File: config.mk
export PLATFORM = ihp-sg13g2
export DESIGN_NAME = mem_access_master_flat
export DESIGN_NICKNAME = d
export VERILOG_FILES = /design/src/rtl/mem_access_master_if.sv /design/src/rtl/mem_access_master.sv /design/src/flat_wrapper.sv
export SDC_FILE = /design/constraint.sdc
export NUM_CORES = 1
export LEC_CHECK = 0
export BUFFER_PORTS_ARGS = -buffer_cell sg13g2_buf_2
export CORE_AREA = 25 25 137 195
export CTS_CLUSTER_DIAMETER = 200
export DETAILED_ROUTE_END_ITERATION = 8
export DIE_AREA = 0 0 162 220
export HOLD_SLACK_MARGIN = 0.1
export PLACE_DENSITY_LB_ADDON = 0.25
export SETUP_SLACK_MARGIN = 0.05
export SYNTH_ARGS = -nofsm -noshare
export SYNTH_HDL_FRONTEND = slang
export SYNTH_SLANG_ARGS = --single-unit
File: constraint.sdc
create_clock -name clk -period 1.4 [get_ports clk]
set_clock_uncertainty 0.2 [all_clocks]
set_input_delay 0.14 -clock clk [delete_from_list [all_inputs] [get_ports clk]]
set_output_delay 0.14 -clock clk [all_outputs]
set_load 0.05 [all_outputs]
File: src/rtl/mem_access_master_if.sv
// Core request/response and memory-pin bundle for mem_access_master.
// The master modport is the sequencer's view; slave is the core + memory side.
interface mem_access_master_if #(
  parameter int DATA_WIDTH = 32
);
  logic                  req_valid_i;
  logic                  req_ready_o;
  logic                  req_write_i;
  logic [1:0]            req_size_i;
  logic                  req_unsigned_i;
  logic [DATA_WIDTH-1:0] req_addr_i;
  logic [DATA_WIDTH-1:0] req_wdata_i;
  logic                  rsp_valid_o;
  logic [DATA_WIDTH-1:0] rsp_rdata_o;
  logic                  rsp_error_o;
  logic                  mem_write_enable_o;
  logic [DATA_WIDTH-1:0] mem_address_o;
  logic [DATA_WIDTH-1:0] mem_write_data_o;
  logic [DATA_WIDTH-1:0] mem_read_data_i;

  modport master (
    input  req_valid_i, req_write_i, req_size_i, req_unsigned_i,
    input  req_addr_i, req_wdata_i, mem_read_data_i,
    output req_ready_o, rsp_valid_o, rsp_rdata_o, rsp_error_o,
    output mem_write_enable_o, mem_address_o, mem_write_data_o
  );

  modport slave (
    output req_valid_i, req_write_i, req_size_i, req_unsigned_i,
    output req_addr_i, req_wdata_i, mem_read_data_i,
    input  req_ready_o, rsp_valid_o, rsp_rdata_o, rsp_error_o,
    input  mem_write_enable_o, mem_address_o, mem_write_data_o
  );
endinterface

File: src/rtl/mem_access_master.sv
// Load/store sequencer: word-aligned memory cycles, sub-word RMW stores, load extension.
// Define MEM_ACCESS_MASTER_RMW_EN to enable sub-word stores; otherwise they are rejected.
module mem_access_master #(
  parameter int                    DATA_WIDTH = 32,
  parameter logic [DATA_WIDTH-1:0] ROM_LIMIT  = 32'h1000_0000
) (
  input  logic                 clk,
  input  logic                 reset,
  mem_access_master_if.master  bus
);

  localparam logic [1:0] SZ_BYTE = 2'b00;
  localparam logic [1:0] SZ_HALF = 2'b01;
  localparam logic [1:0] SZ_WORD = 2'b10;

  typedef enum logic [1:0] {IDLE, READ, WRITE, RESP} state_t;

  state_t                state, state_nx;
  logic                  accept, reject;
  logic                  write_p0, uns_p0, err_p0;
  logic [1:0]            size_p0;
  logic [DATA_WIDTH-1:0] addr_p0, wdata_p0;
  logic [DATA_WIDTH-1:0] word_p1;
  logic [DATA_WIDTH-1:0] wr_word;

  function automatic logic [DATA_WIDTH-1:0] load_extend(
    input logic [DATA_WIDTH-1:0] word,
    input logic [1:0]            size,
    input logic [1:0]            lane,
    input logic                  uns
  );
    logic signed [7:0]            sb;
    logic signed [15:0]           sh;
    logic signed [DATA_WIDTH-1:0] res;
    sb = word[{lane, 3'b000} +: 8];
    sh = word[{lane[1], 4'b0000} +: 16];
    case (size)
      SZ_BYTE: if (uns) res = {{(DATA_WIDTH-8){1'b0}}, sb};
               else     res = sb;
      SZ_HALF: if (uns) res = {{(DATA_WIDTH-16){1'b0}}, sh};
               else     res = sh;
      default: res = word;
    endcase
    return res;
  endfunction

`ifdef MEM_ACCESS_MASTER_RMW_EN
  function automatic logic [DATA_WIDTH-1:0] store_merge(
    input logic [DATA_WIDTH-1:0] word,
    input logic [DATA_WIDTH-1:0] wdata,
    input logic [1:0]            size,
    input logic [1:0]            lane
  );
    logic [DATA_WIDTH-1:0] res;
    res = word;
    if (size == SZ_BYTE) res[{lane, 3'b000} +: 8]     = wdata[7:0];
    else                 res[{lane[1], 4'b0000} +: 16] = wdata[15:0];
    return res;
  endfunction

  assign wr_word = (size_p0 == SZ_WORD) ? wdata_p0
                 : store_merge(word_p1, wdata_p0, size_p0, addr_p0[1:0]);
`else
  assign wr_word = wdata_p0;
`endif

  assign accept = bus.req_valid_i && (state == IDLE);

  always_comb begin
    reject = (bus.req_size_i == 2'b11)
          || (bus.req_size_i == SZ_HALF && bus.req_addr_i[0])
          || (bus.req_size_i == SZ_WORD && bus.req_addr_i[1:0] != 2'b00)
          || (bus.req_write_i && bus.req_addr_i < ROM_LIMIT);
`ifndef MEM_ACCESS_MASTER_RMW_EN
    if (bus.req_write_i && bus.req_size_i != SZ_WORD) reject = 1'b1;
`endif
  end

  always_ff @(posedge clk or posedge reset) begin
    if (reset) state <= IDLE;
    else       state <= state_nx;
  end

  // p0: request latched at acceptance; p1: memory word captured in READ
  always_ff @(posedge clk) begin
    if (accept) begin
      write_p0 <= bus.req_write_i;
      size_p0  <= bus.req_size_i;
      uns_p0   <= bus.req_unsigned_i;
      addr_p0  <= bus.req_addr_i;
      wdata_p0 <= bus.req_wdata_i;
      err_p0   <= reject;
    end
    if (state == READ) word_p1 <= bus.mem_read_data_i;
  end

  always_comb begin
    state_nx               = state;
    bus.req_ready_o        = 1'b0;
    bus.rsp_valid_o        = 1'b0;
    bus.rsp_error_o        = 1'b0;
    bus.rsp_rdata_o        = '0;
    bus.mem_write_enable_o = 1'b0;
    bus.mem_address_o      = {addr_p0[DATA_WIDTH-1:2], 2'b00};
    bus.mem_write_data_o   = '0;
    unique case (state)
      IDLE: begin
        bus.req_ready_o   = 1'b1;
        bus.mem_address_o = '0;
        if (accept) begin
          if (reject)                                             state_nx = RESP;
          else if (bus.req_write_i && bus.req_size_i == SZ_WORD)  state_nx = WRITE;
          else                                                    state_nx = READ;
        end
      end
      READ: begin
`ifdef MEM_ACCESS_MASTER_RMW_EN
        state_nx = write_p0 ? WRITE : RESP;
`else
        state_nx = RESP;
`endif
      end
      WRITE: begin
        bus.mem_write_enable_o = 1'b1;
        bus.mem_write_data_o   = wr_word;
        state_nx               = RESP;
      end
      RESP: begin
        bus.rsp_valid_o = 1'b1;
        bus.rsp_error_o = err_p0;
        if (!err_p0 && !write_p0)
          bus.rsp_rdata_o = load_extend(word_p1, size_p0, addr_p0[1:0], uns_p0);
        state_nx = IDLE;
      end
      default: state_nx = IDLE;
    endcase
  end

endmodule

File: src/flat_wrapper.sv
// flat-port wrapper written by rule: the top's interface ports become plain ports
module mem_access_master_flat 
#(
  parameter int                    DATA_WIDTH = 32,
  parameter logic [DATA_WIDTH-1:0] ROM_LIMIT  = 32'h1000_0000
)
  (clk, reset, bus_req_valid_i, bus_req_write_i, bus_req_size_i, bus_req_unsigned_i, bus_req_addr_i, bus_req_wdata_i, bus_mem_read_data_i, bus_req_ready_o, bus_rsp_valid_o, bus_rsp_rdata_o, bus_rsp_error_o, bus_mem_write_enable_o, bus_mem_address_o, bus_mem_write_data_o);
  mem_access_master_if #(.DATA_WIDTH(DATA_WIDTH)) bus_i ();
  input  logic clk;
  input  logic reset;
  input wire logic [$bits(bus_i.req_valid_i)-1:0] bus_req_valid_i;
  input wire logic [$bits(bus_i.req_write_i)-1:0] bus_req_write_i;
  input wire logic [$bits(bus_i.req_size_i)-1:0] bus_req_size_i;
  input wire logic [$bits(bus_i.req_unsigned_i)-1:0] bus_req_unsigned_i;
  input wire logic [$bits(bus_i.req_addr_i)-1:0] bus_req_addr_i;
  input wire logic [$bits(bus_i.req_wdata_i)-1:0] bus_req_wdata_i;
  input wire logic [$bits(bus_i.mem_read_data_i)-1:0] bus_mem_read_data_i;
  output wire logic [$bits(bus_i.req_ready_o)-1:0] bus_req_ready_o;
  output wire logic [$bits(bus_i.rsp_valid_o)-1:0] bus_rsp_valid_o;
  output wire logic [$bits(bus_i.rsp_rdata_o)-1:0] bus_rsp_rdata_o;
  output wire logic [$bits(bus_i.rsp_error_o)-1:0] bus_rsp_error_o;
  output wire logic [$bits(bus_i.mem_write_enable_o)-1:0] bus_mem_write_enable_o;
  output wire logic [$bits(bus_i.mem_address_o)-1:0] bus_mem_address_o;
  output wire logic [$bits(bus_i.mem_write_data_o)-1:0] bus_mem_write_data_o;
  assign bus_i.req_valid_i = bus_req_valid_i;
  assign bus_i.req_write_i = bus_req_write_i;
  assign bus_i.req_size_i = bus_req_size_i;
  assign bus_i.req_unsigned_i = bus_req_unsigned_i;
  assign bus_i.req_addr_i = bus_req_addr_i;
  assign bus_i.req_wdata_i = bus_req_wdata_i;
  assign bus_i.mem_read_data_i = bus_mem_read_data_i;
  assign bus_req_ready_o = bus_i.req_ready_o;
  assign bus_rsp_valid_o = bus_i.rsp_valid_o;
  assign bus_rsp_rdata_o = bus_i.rsp_rdata_o;
  assign bus_rsp_error_o = bus_i.rsp_error_o;
  assign bus_mem_write_enable_o = bus_i.mem_write_enable_o;
  assign bus_mem_address_o = bus_i.mem_address_o;
  assign bus_mem_write_data_o = bus_i.mem_write_data_o;
  mem_access_master #(.DATA_WIDTH(DATA_WIDTH), .ROM_LIMIT(ROM_LIMIT)) u_core (.clk(clk), .reset(reset), .bus(bus_i));
endmodule
==> impl_metrics.yaml, run 1 <==
sta:
  min_period_ns: 1.65
  hold_violations: 0
  layout_setup_ws_ns: -0.246
  clock.fmax_mhz: 607
  grt_setup_unrepaired: "yes"
  setup_viol: 64
  maxSlewHeadroom_pct: 92.8
  tightest_slew_ns: 0.180
  timing.final.crit_share_pct: 118
  drv_fanout: 1
  drv_slew: 0
global_route:
  grt_antenna_before_repair: 0
  grt_pass1_wl_um: 44900
  grt_pass1_vias: 5485
  grtUsageTotal_pct: 11.7
  grt_max_degree: 17
  grt_overflow_total: 0
clocking:
  clockRootBuffer: "buf_8"
  numCtsBuffers: 17
  htree_levels: 4
  clk_latency_ns: 0.30
  cts_tree: "built"
  clock_sinks: 103
  cts_buffer_depth: 2
  clkTransAtPathRegs_ns: 0.03
die:
  die_area_sq_um: 35600
  rows: 44
  io_pins: 203
  core_sq_um: 18500
  fp.dieW_um: 162
  initial_core_util_pct: 50.2
  die_y_um: 220
  nWellTaps: 0
routing:
  remaining_drc_errors: 0
  drt-vias-per-instance: 5.94
  vias: 5564
  routedWlPerCell_um: 37.2
  antenna_left: 0
  firstDrtPassIters: 4
  wl_um: 34900
  first_iter_violations: 438
power:
  power_leakage_nw: 345
  power_mw: 19.2
  power.density_nw_per_um2: 1120
  ir_drop_v: 0.0493
finish:
  n_fill_cell: 389
  seqCellArea_sq_um: 5060
  multiInputGateArea_sq_um: 4090
  final_layout_size_suffix_gt1_share_pct: 39.4
  fin_nets: 1033
  fin_util_pct: 92.4
  syn_to_final_growth_pct: 84.0
  post-route-cell-area_sq_um: 17100
  antenna_cells: 0
synth:
  synth_seq_cells: 103
  ys_top_cells_by_area: "dfrbpq_1 54%, mux2_1 20%, nor2b_1 4.1%"
  synth_area_leader_cell: "dfrbpq_1"
  syn_inst: 450
  synth.avg_cell_area_sq_um: 20.7
  yosysUniqueCellTypes: 30
  synth_area_sq_um: 9300
  synth_top_cell_area_share_pct: 54.3
  synth-seq-area-share_pct: 54.3
  yosysWarnings: 1
worst_setup_path:
  crit_top_cell: "buf_8"
  critical_path.max_fanout: 6
  arrival_ns: 1.31
  cp-end-kind: "primary output"
  critical_path_class: "flip-flop to primary output"
  path_cells: "buf_8, buf_2, nand3b_1, a21oi_1, a221oi_1, nor2_2, buf_8"
  cp.required_ns: 1.06
  cp_slowest_cell: "dfrbpq_2"
  cpPeakStageDelay_ns: 0.23
  start_kind: "flip-flop"
placed_design:
  place_congestion: 0.602
  placed_cell_area_sq_um: 11900
  dp_hpwl_um: 19300
  portBuffers: 200
  preCtsSetupSlack_ns: -0.0101
min_path:
  hold_class: "flip-flop to flip-flop"
run_status:
  outcome: "finished with violations"
  violations: "max-fanout violations, negative setup slack"
job:
  drv_cap: 0
==> synth_stat cells, drive strengths merged <==
| library cell | instances |
|---|---|
| a21o | 16 |
| a21oi | 39 |
| a221oi | 3 |
| a22oi | 14 |
| and2 | 33 |
| and3 | 1 |
| buf | 37 |
| dfrbpq | 103 |
| inv | 8 |
| mux2 | 100 |
| nand2 | 24 |
| nand2b | 3 |
| nand3b | 3 |
| nand4 | 1 |
| nor2 | 7 |
| nor2b | 44 |
| nor3 | 5 |
| nor4 | 1 |
| o21ai | 4 |
| or3 | 1 |
| or4 | 1 |
| tiehi | 1 |
| tielo | 1 |
==> state kept, by name (all words and copies together), names as in the netlist <==
| name | count |
|---|---|
| u_core.err_p0 | 1 |
| u_core.size_p0 | 2 |
| u_core.uns_p0 | 1 |
| u_core.write_p0 | 1 |
| u_core.wdata_p0 | 32 |
| u_core.word_p1 | 32 |
| u_core.state | 2 |
| u_core.addr_p0 | 32 |
==> cells by family after synthesis <==
logic type / after synthesis / share of synthesized area (%)
other cells: 2 / 0.156
buf+inv: 45 / 4.88
mux: 100 / 19.5
simple gates: 124 / 12.0
flops: 103 / 54.3
compound gates: 76 / 9.18
==> worst max-delay path, delay by kind of cell (launching register included) <==
family | cells | cell delay (ns)
flops | 1 | 0.23
simple gates | 2 | 0.24
compound gates | 2 | 0.22
buf+inv | 3 | 0.31
==> stage by stage <==
stage	hold WS (ns)	cells	TNS, ns
2_1_floorplan	0.0504	551	0
3_3_place_gp	0.0730	769	0
3_5_place_dp	0.0853	769	-0.0101
4_1_cts	0.112	924	-5.10
5_1_grt	0.134	937	-15.94
6_report	0.118	937	-8.75
==> power breakdown <==
group | internal, mW | switching, mW
sequential | 6.04 | 0.871
clock | 1.73 | 0.905
combinational | 5.13 | 4.57
total | 12.9 | 6.35
==> layout make-up <==
cell class	instances	share of cell area, %
clock inverters	9	0.286
inverters	8	0.255
repair buffers	397	37.3
clock buffers	17	4.38
multi-input cells	300	23.9
tie cells	103	4.37
flip-flops and latches	103	29.6
==> routing by layer <==
layer / vias up / routed length [um] / global-route usage [%] / share of wire, %
Metal1: 2503 / - / - / -
Metal2: 2764 / 19400 / 32.2 / 56
Metal3: 293 / 13100 / 15.8 / 37
Metal4: 4 / 2420 / 0.697 / 6.9
Metal5: - / 14 / 0 / 0.040
==> final timing paths <==
check	depth (start not counted)	to	slack (ns)	from
max	7	bus_rsp_rdata_o[5]	-0.25	u_core.addr_p0[1]$_DFFE_PP_
max reg2reg	7	u_core.addr_p0[21]$_DFFE_PP_	0.01	u_core.state[1]$_DFFE_PP0P_
min	2	u_core.err_p0$_DFFE_PP_	0.12	u_core.err_p0$_DFFE_PP_
min in group asynchronous	3	u_core.state[0]$_DFFE_PP0P_	0.27	reset
min reg2reg	2	u_core.err_p0$_DFFE_PP_	0.12	u_core.err_p0$_DFFE_PP_
max in group asynchronous	3	u_core.state[1]$_DFFE_PP0P_	0.71	reset
==> layout by cell type, fill, tap and decap left out <==
master	instances
a21o_1	16
a21oi_1	7
a21oi_2	32
a221oi_1	3
a22oi_1	14
and2_1	27
and2_2	6
and3_2	1
buf_1	38
buf_16	28
buf_2	127
buf_4	4
buf_8	114
dfrbpq_1	97
dfrbpq_2	6
dlygate4sd3_1	103
inv_1	17
mux2_1	100
nand2_1	19
nand2_2	5
nand2b_1	3
nand3b_1	3
nand4_1	1
nor2_1	2
nor2_2	5
nor2b_1	8
nor2b_2	36
nor3_1	2
nor3_2	3
nor4_2	1
o21ai_1	4
or3_2	1
or4_1	1
tiehi	101
tielo	2
==> what timing repair did <==
action                                 CTS  global route
gates cloned                             0             0
setup endpoints to repair               96           139
endpoints found under the hold margin  105             4
gates resized for setup                300            60
hold buffers                           104             1
pin swaps                               20            20
setup buffers                           26            19
Note: power is estimated with default switching activity, not from simulation.
==> inputs of run 2 (changes only) <==
CORE_AREA = 25 25 147 180   (was 25 25 137 195)
CTS_CLUSTER_DIAMETER = default   (was 200)
DIE_AREA = 0 0 172 205   (was 0 0 162 220)
PLACE_DENSITY = 0.88   (was default)
PLACE_DENSITY_LB_ADDON = default   (was 0.25)
==> run 2 against run 1 <==
The run still ends with max-fanout violations, negative setup slack unresolved. Power is 0.77% higher. Combinational power hardly changed. Non-clock buffer count is 12 lower. Fmax is 4.2% lower. Highest routed layer unchanged.
==> impl_metrics.yaml, run 2 (synthesized netlist as in run 1, its figures left out) <==
sta:
  drv_slew: 0
  drv_fanout: 1
  timing.final.crit_share_pct: 123
  clock.fmax_mhz: 582
  maxSlewHeadroom_pct: 90.8
  tightest_slew_ns: 0.230
  hold_violations: 0
  tns_ns: -11.22
  grt_setup_unrepaired: "yes"
  setup_viol: 103
  layout_setup_ws_ns: -0.319
  min_period_ns: 1.72
placed_design:
  dp.cells: 767
  place_congestion: 0.612
  portBuffers: 200
  dp_hpwl_um: 19500
power:
  power.density_nw_per_um2: 1140
  power_leakage_nw: 353
  ir_drop_v: 0.0170
finish:
  fin_nets: 1021
  top_regs: "u_core.addr_p0 (32), u_core.wdata_p0 (32), u_core.word_p1 (32)"
  syn_to_final_growth_pct: 82.9
  antenna_cells: 0
  final_common_cell: "buf_2"
  final_layout_size_suffix_gt1_share_pct: 39.4
  most-common-layout-cells: "117 x buf_2, 113 x buf_8, 103 x dlygate4sd3_1"
  fin_cells: 925
routing:
  remaining_drc_errors: 0
  first_iter_violations: 635
  drt-vias-per-instance: 6.43
  wl_um: 39400
  routedWlPerCell_um: 42.6
  vias: 5952
  firstDrtPassIters: 5
  antenna_left: 0
global_route:
  grt_pass1_vias: 5609
  grtUsageTotal_pct: 12.7
  grt_overflow_total: 0
  grt_max_degree: 17
  grt_antenna_before_repair: 0
  grt_pass1_wl_um: 47800
die:
  initial_core_util_pct: 50.7
  core_sq_um: 18400
  io_pins: 203
  nWellTaps: 0
  fp.dieW_um: 172
  rows: 40
  die_area_sq_um: 35300
  die_y_um: 205
min_path:
  hold_class: "flip-flop to flip-flop"
worst_setup_path:
  start_kind: "flip-flop"
  critical_path.max_fanout: 7
  critical_path_class: "flip-flop to primary output"
  arrival_ns: 1.38
  cp-end-kind: "primary output"
  cp.required_ns: 1.06
run_status:
  violations: "max-fanout violations, negative setup slack"
  outcome: "finished with violations"
clocking:
  clk_latency_ns: 0.30
  cts_tree: "built"
  clock_sinks: 103
  htree_levels: 4
  clockRootBuffer: "buf_8"
  clkTransAtPathRegs_ns: 0.03
  numCtsBuffers: 17
  cts_buffer_depth: 2
job:
  drv_cap: 0
==> run 2: changes by cell type in the layout (fill, tap and decap cells not counted), sizes merged <==
cell / change
buf: -12
==> run 2: final timing paths <==
kind	start	to	slack, ns	depth (start not counted)
max	u_core.addr_p0[1]$_DFFE_PP_	bus_rsp_rdata_o[1]	-0.32	8
min in group asynchronous	reset	u_core.state[0]$_DFFE_PP0P_	0.31	3
min	u_core.word_p1[2]$_DFFE_PP_	u_core.word_p1[2]$_DFFE_PP_	0.12	1
min reg2reg	u_core.word_p1[2]$_DFFE_PP_	u_core.word_p1[2]$_DFFE_PP_	0.12	1
max in group asynchronous	reset	u_core.state[1]$_DFFE_PP0P_	0.66	3
max reg2reg	u_core.state[1]$_DFFE_PP0P_	u_core.wdata_p0[27]$_DFFE_PP_	-0.03	8
==> run 2: area by class of cell <==
type | count | area (sq um)
repair buffers | 385 | 6290
clock buffers | 17 | 749
tie cells | 103 | 748
flip-flops and latches | 103 | 5060
multi-input cells | 300 | 4080
fillers | 318 | 1350
inverters | 8 | 43.5
clock inverters | 9 | 49.0
==> run 2: timing repair <==
item                                    CTS  global route
resized for setup                       266            89
endpoints found under the setup margin   93           115
hold buffers                            105             3
setup buffers                            16            14
hold endpoints to repair                105             4
pin swaps                                10            25
==> run 2: power by group <==
| group | switching [mW] | internal (mW) |
|---|---|---|
| sequential | 0.926 | 6.04 |
| combinational | 4.69 | 5.03 |
| clock | 0.975 | 1.73 |
==> run 2: per-stage QoR <==
stage | setup slack, ns | area, sq um | hold slack [ns] | utilization (%) | power (mW)
floorplan | 0.0517 | 10100 | 0.0504 | - | 11.0
global placement | 0.0161 | 11900 | 0.0746 | 64.9 | 12.5
detailed placement | -0.0604 | 11900 | 0.0842 | 64.9 | 12.8
CTS | -0.214 | 16300 | 0.118 | 88.6 | 17.7
global route | -0.417 | 17000 | 0.135 | 92.7 | 19.9
finish | -0.319 | 17000 | 0.121 | 92.7 | 19.4
==> run 2: layer usage <==
layer / routed length, um / share of wire, % / vias to the layer above / global-route usage [%]
Metal5: 105 / 0.27 / - / 0
Metal4: 4650 / 12 / 9 / 1.92
Metal3: 15600 / 40 / 507 / 18.3
Metal2: 19100 / 48 / 2960 / 32.3
Metal1: - / - / 2476 / -
==> run 2: worst max-delay path: stages (launching register included) <==
cell and delay [ns]:
dfrbpq_2 0.23, buf_1 0.10, buf_8 0.08, buf_8 0.08
nor2b_2 0.04, a21o_1 0.12, a221oi_1 0.21, nor2_1 0.11
buf_8 0.11
==> inputs of run 3 (changes only) <==
CORE_AREA = 25 25 143 175   (was 25 25 147 180)
DIE_AREA = 0 0 168 200   (was 0 0 172 205)
PLACE_DENSITY = 0.93   (was 0.88)
clock period = 2.02 ns   (was 1.4 ns; I/O delays follow)
==> run 3 against run 2 <==
The flow finishes with violations (max-fanout violations). Non-clock buffer count decreased by 34. Routed wire length decreased by 25%. Register-to-register slack improved by 0.58 ns. Sequential power decreased by 32%. Cell count decreased by 3.7%.
==> impl_metrics.yaml, run 3 (synthesized netlist as in run 1, its figures left out) <==
sta:
  min_period_ns: 1.88
  fin_worst_hold_slack_ns: 0.118
  timing.final.crit_share_pct: 92.9
  tns_ns: 0
  grt_setup_unrepaired: "no"
  maxSlewHeadroom_pct: 82.7
  drv_fanout: 1
  hold_violations: 0
  drv_slew: 0
  tightest_slew_ns: 0.434
  clock.fmax_mhz: 533
  setup_viol: 0
clocking:
  cts_tree: "built"
  clockRootBuffer: "buf_8"
  cts_buffer_depth: 2
  numCtsBuffers: 17
  clock_sinks: 103
  cts_setup_buffers: 0
  clk_latency_ns: 0.29
  htree_levels: 4
  clkTransAtPathRegs_ns: 0.03
run_status:
  outcome: "finished with violations"
  violations: "max-fanout violations"
finish:
  final_layout_size_suffix_gt1_share_pct: 27.7
  top_regs: "u_core.addr_p0 (32), u_core.wdata_p0 (32), u_core.word_p1 (32)"
  most-common-layout-cells: "207 x buf_2, 106 x dlygate4sd3_1, 102 x dfrbpq_1"
  n_fill_cell: 537
  syn_to_final_growth_pct: 54.2
  antenna_cells: 0
  fin_nets: 987
  final_common_cell: "buf_2"
placed_design:
  portBuffers: 200
  dp_hpwl_um: 19600
  place_congestion: 0.619
die:
  rows: 39
  die_y_um: 200
  io_pins: 203
  core_sq_um: 17300
  initial_core_util_pct: 53.9
  nWellTaps: 0
  fp.dieW_um: 168
  die_area_sq_um: 33600
power:
  power.density_nw_per_um2: 763
  power_leakage_nw: 341
  power_mw: 10.9
  ir_drop_v: 0.00905
global_route:
  grt_pass1_vias: 5312
  grt_overflow_total: 0
  grtUsageTotal_pct: 11.7
  grt_pass1_wl_um: 43000
  grt_max_degree: 17
  grt_antenna_before_repair: 0
worst_setup_path:
  critical_path.reg2reg.startpoint: "u_core.state[1]$_DFFE_PP0P_"
  critical_path.max_fanout: 8
  cp_slowest_cell: "dfrbpq_2"
  cp-end-kind: "primary output"
  cp.depth: 7
  arrival_ns: 1.47
  critical_path_class: "flip-flop to primary output"
  path_cells: "buf_2, buf_1, buf_1, buf_2, a22oi_1, a21oi_1, buf_4"
  cp.required_ns: 1.62
  path_buf_inv: 5
  cp-startpoint: "u_core.size_p0[1]$_DFFE_PP_"
  start_kind: "flip-flop"
  cpPeakStageDelay_ns: 0.23
  path_delay_family: "buffers and inverters"
  rr_worst_depth: 5
min_path:
  hold_depth: 1
  hold_class: "flip-flop to flip-flop"
  min_from: "u_core.word_p1[2]$_DFFE_PP_"
routing:
  wl_metal4_um: 1670
  drt-vias-per-instance: 5.74
  routedWlPerCell_um: 33.0
  first_iter_violations: 368
  wl_um: 29400
  vias: 5116
  firstDrtPassIters: 5
  antenna_left: 0
  remaining_drc_errors: 0
  metal2_length_um: 15600
  metal3_length_um: 12200
job:
  drv_cap: 0
[run 3: layer usage]
metal   global-route usage [%]  up-vias  share of wire, %
Metal1                       -     2399                 -
Metal5                       0        -             0.034
Metal3                    16.6      243                41
Metal4                   0.624        2               5.7
Metal2                    31.6     2472                53
[run 3: report_power, final]
group	switching (mW)	internal, mW	total (mW)
clock network	0.617	1.20	1.82
registers	0.535	4.18	4.71
logic	2.59	1.82	4.41
[run 3: path summary, 6_finish.rpt]
path | end | slack (ns)
max in group asynchronous | u_core.state[0]$_DFFE_PP0P_ | 1.26
min reg2reg | u_core.word_p1[2]$_DFFE_PP_ | 0.12
min | u_core.word_p1[2]$_DFFE_PP_ | 0.12
min in group asynchronous | u_core.state[1]$_DFFE_PP0P_ | 0.34
max | bus_rsp_rdata_o[8] | 0.14
max reg2reg | u_core.wdata_p0[11]$_DFFE_PP_ | 0.55
[run 3: through the flow]
step / setup WS, ns / util (%) / area, sq um / instances
2_1_floorplan: 0.565 / - / 10000 / 551
3_3_place_gp: 0.463 / 68.2 / 11800 / 759
3_5_place_dp: 0.379 / 68.2 / 11800 / 759
4_1_cts: 0.0517 / 82.9 / 14300 / 891
5_1_grt: 0.0491 / 83.0 / 14300 / 891
6_report: 0.144 / 83.0 / 14300 / 891
[run 3: repair_timing]
action / 4_1_cts / 5_1_grt
setup endpoints to repair: 1 / 30
hold buffers: 106 / 0
cloned: 0 / 0
resized for setup: 2 / 9
endpoints found under the hold margin: 105 / 0
[run 3: cell type report]
type	count	area (sq um)	area share (%)
multi-input cells	300	3790	26.5
flip-flops and latches	103	5050	35.2
repair buffers	351	3910	27.2
inverters	8	43.5	0.304
tie cells	103	748	5.21
clock buffers	17	749	5.23
clock inverters	9	49.0	0.342
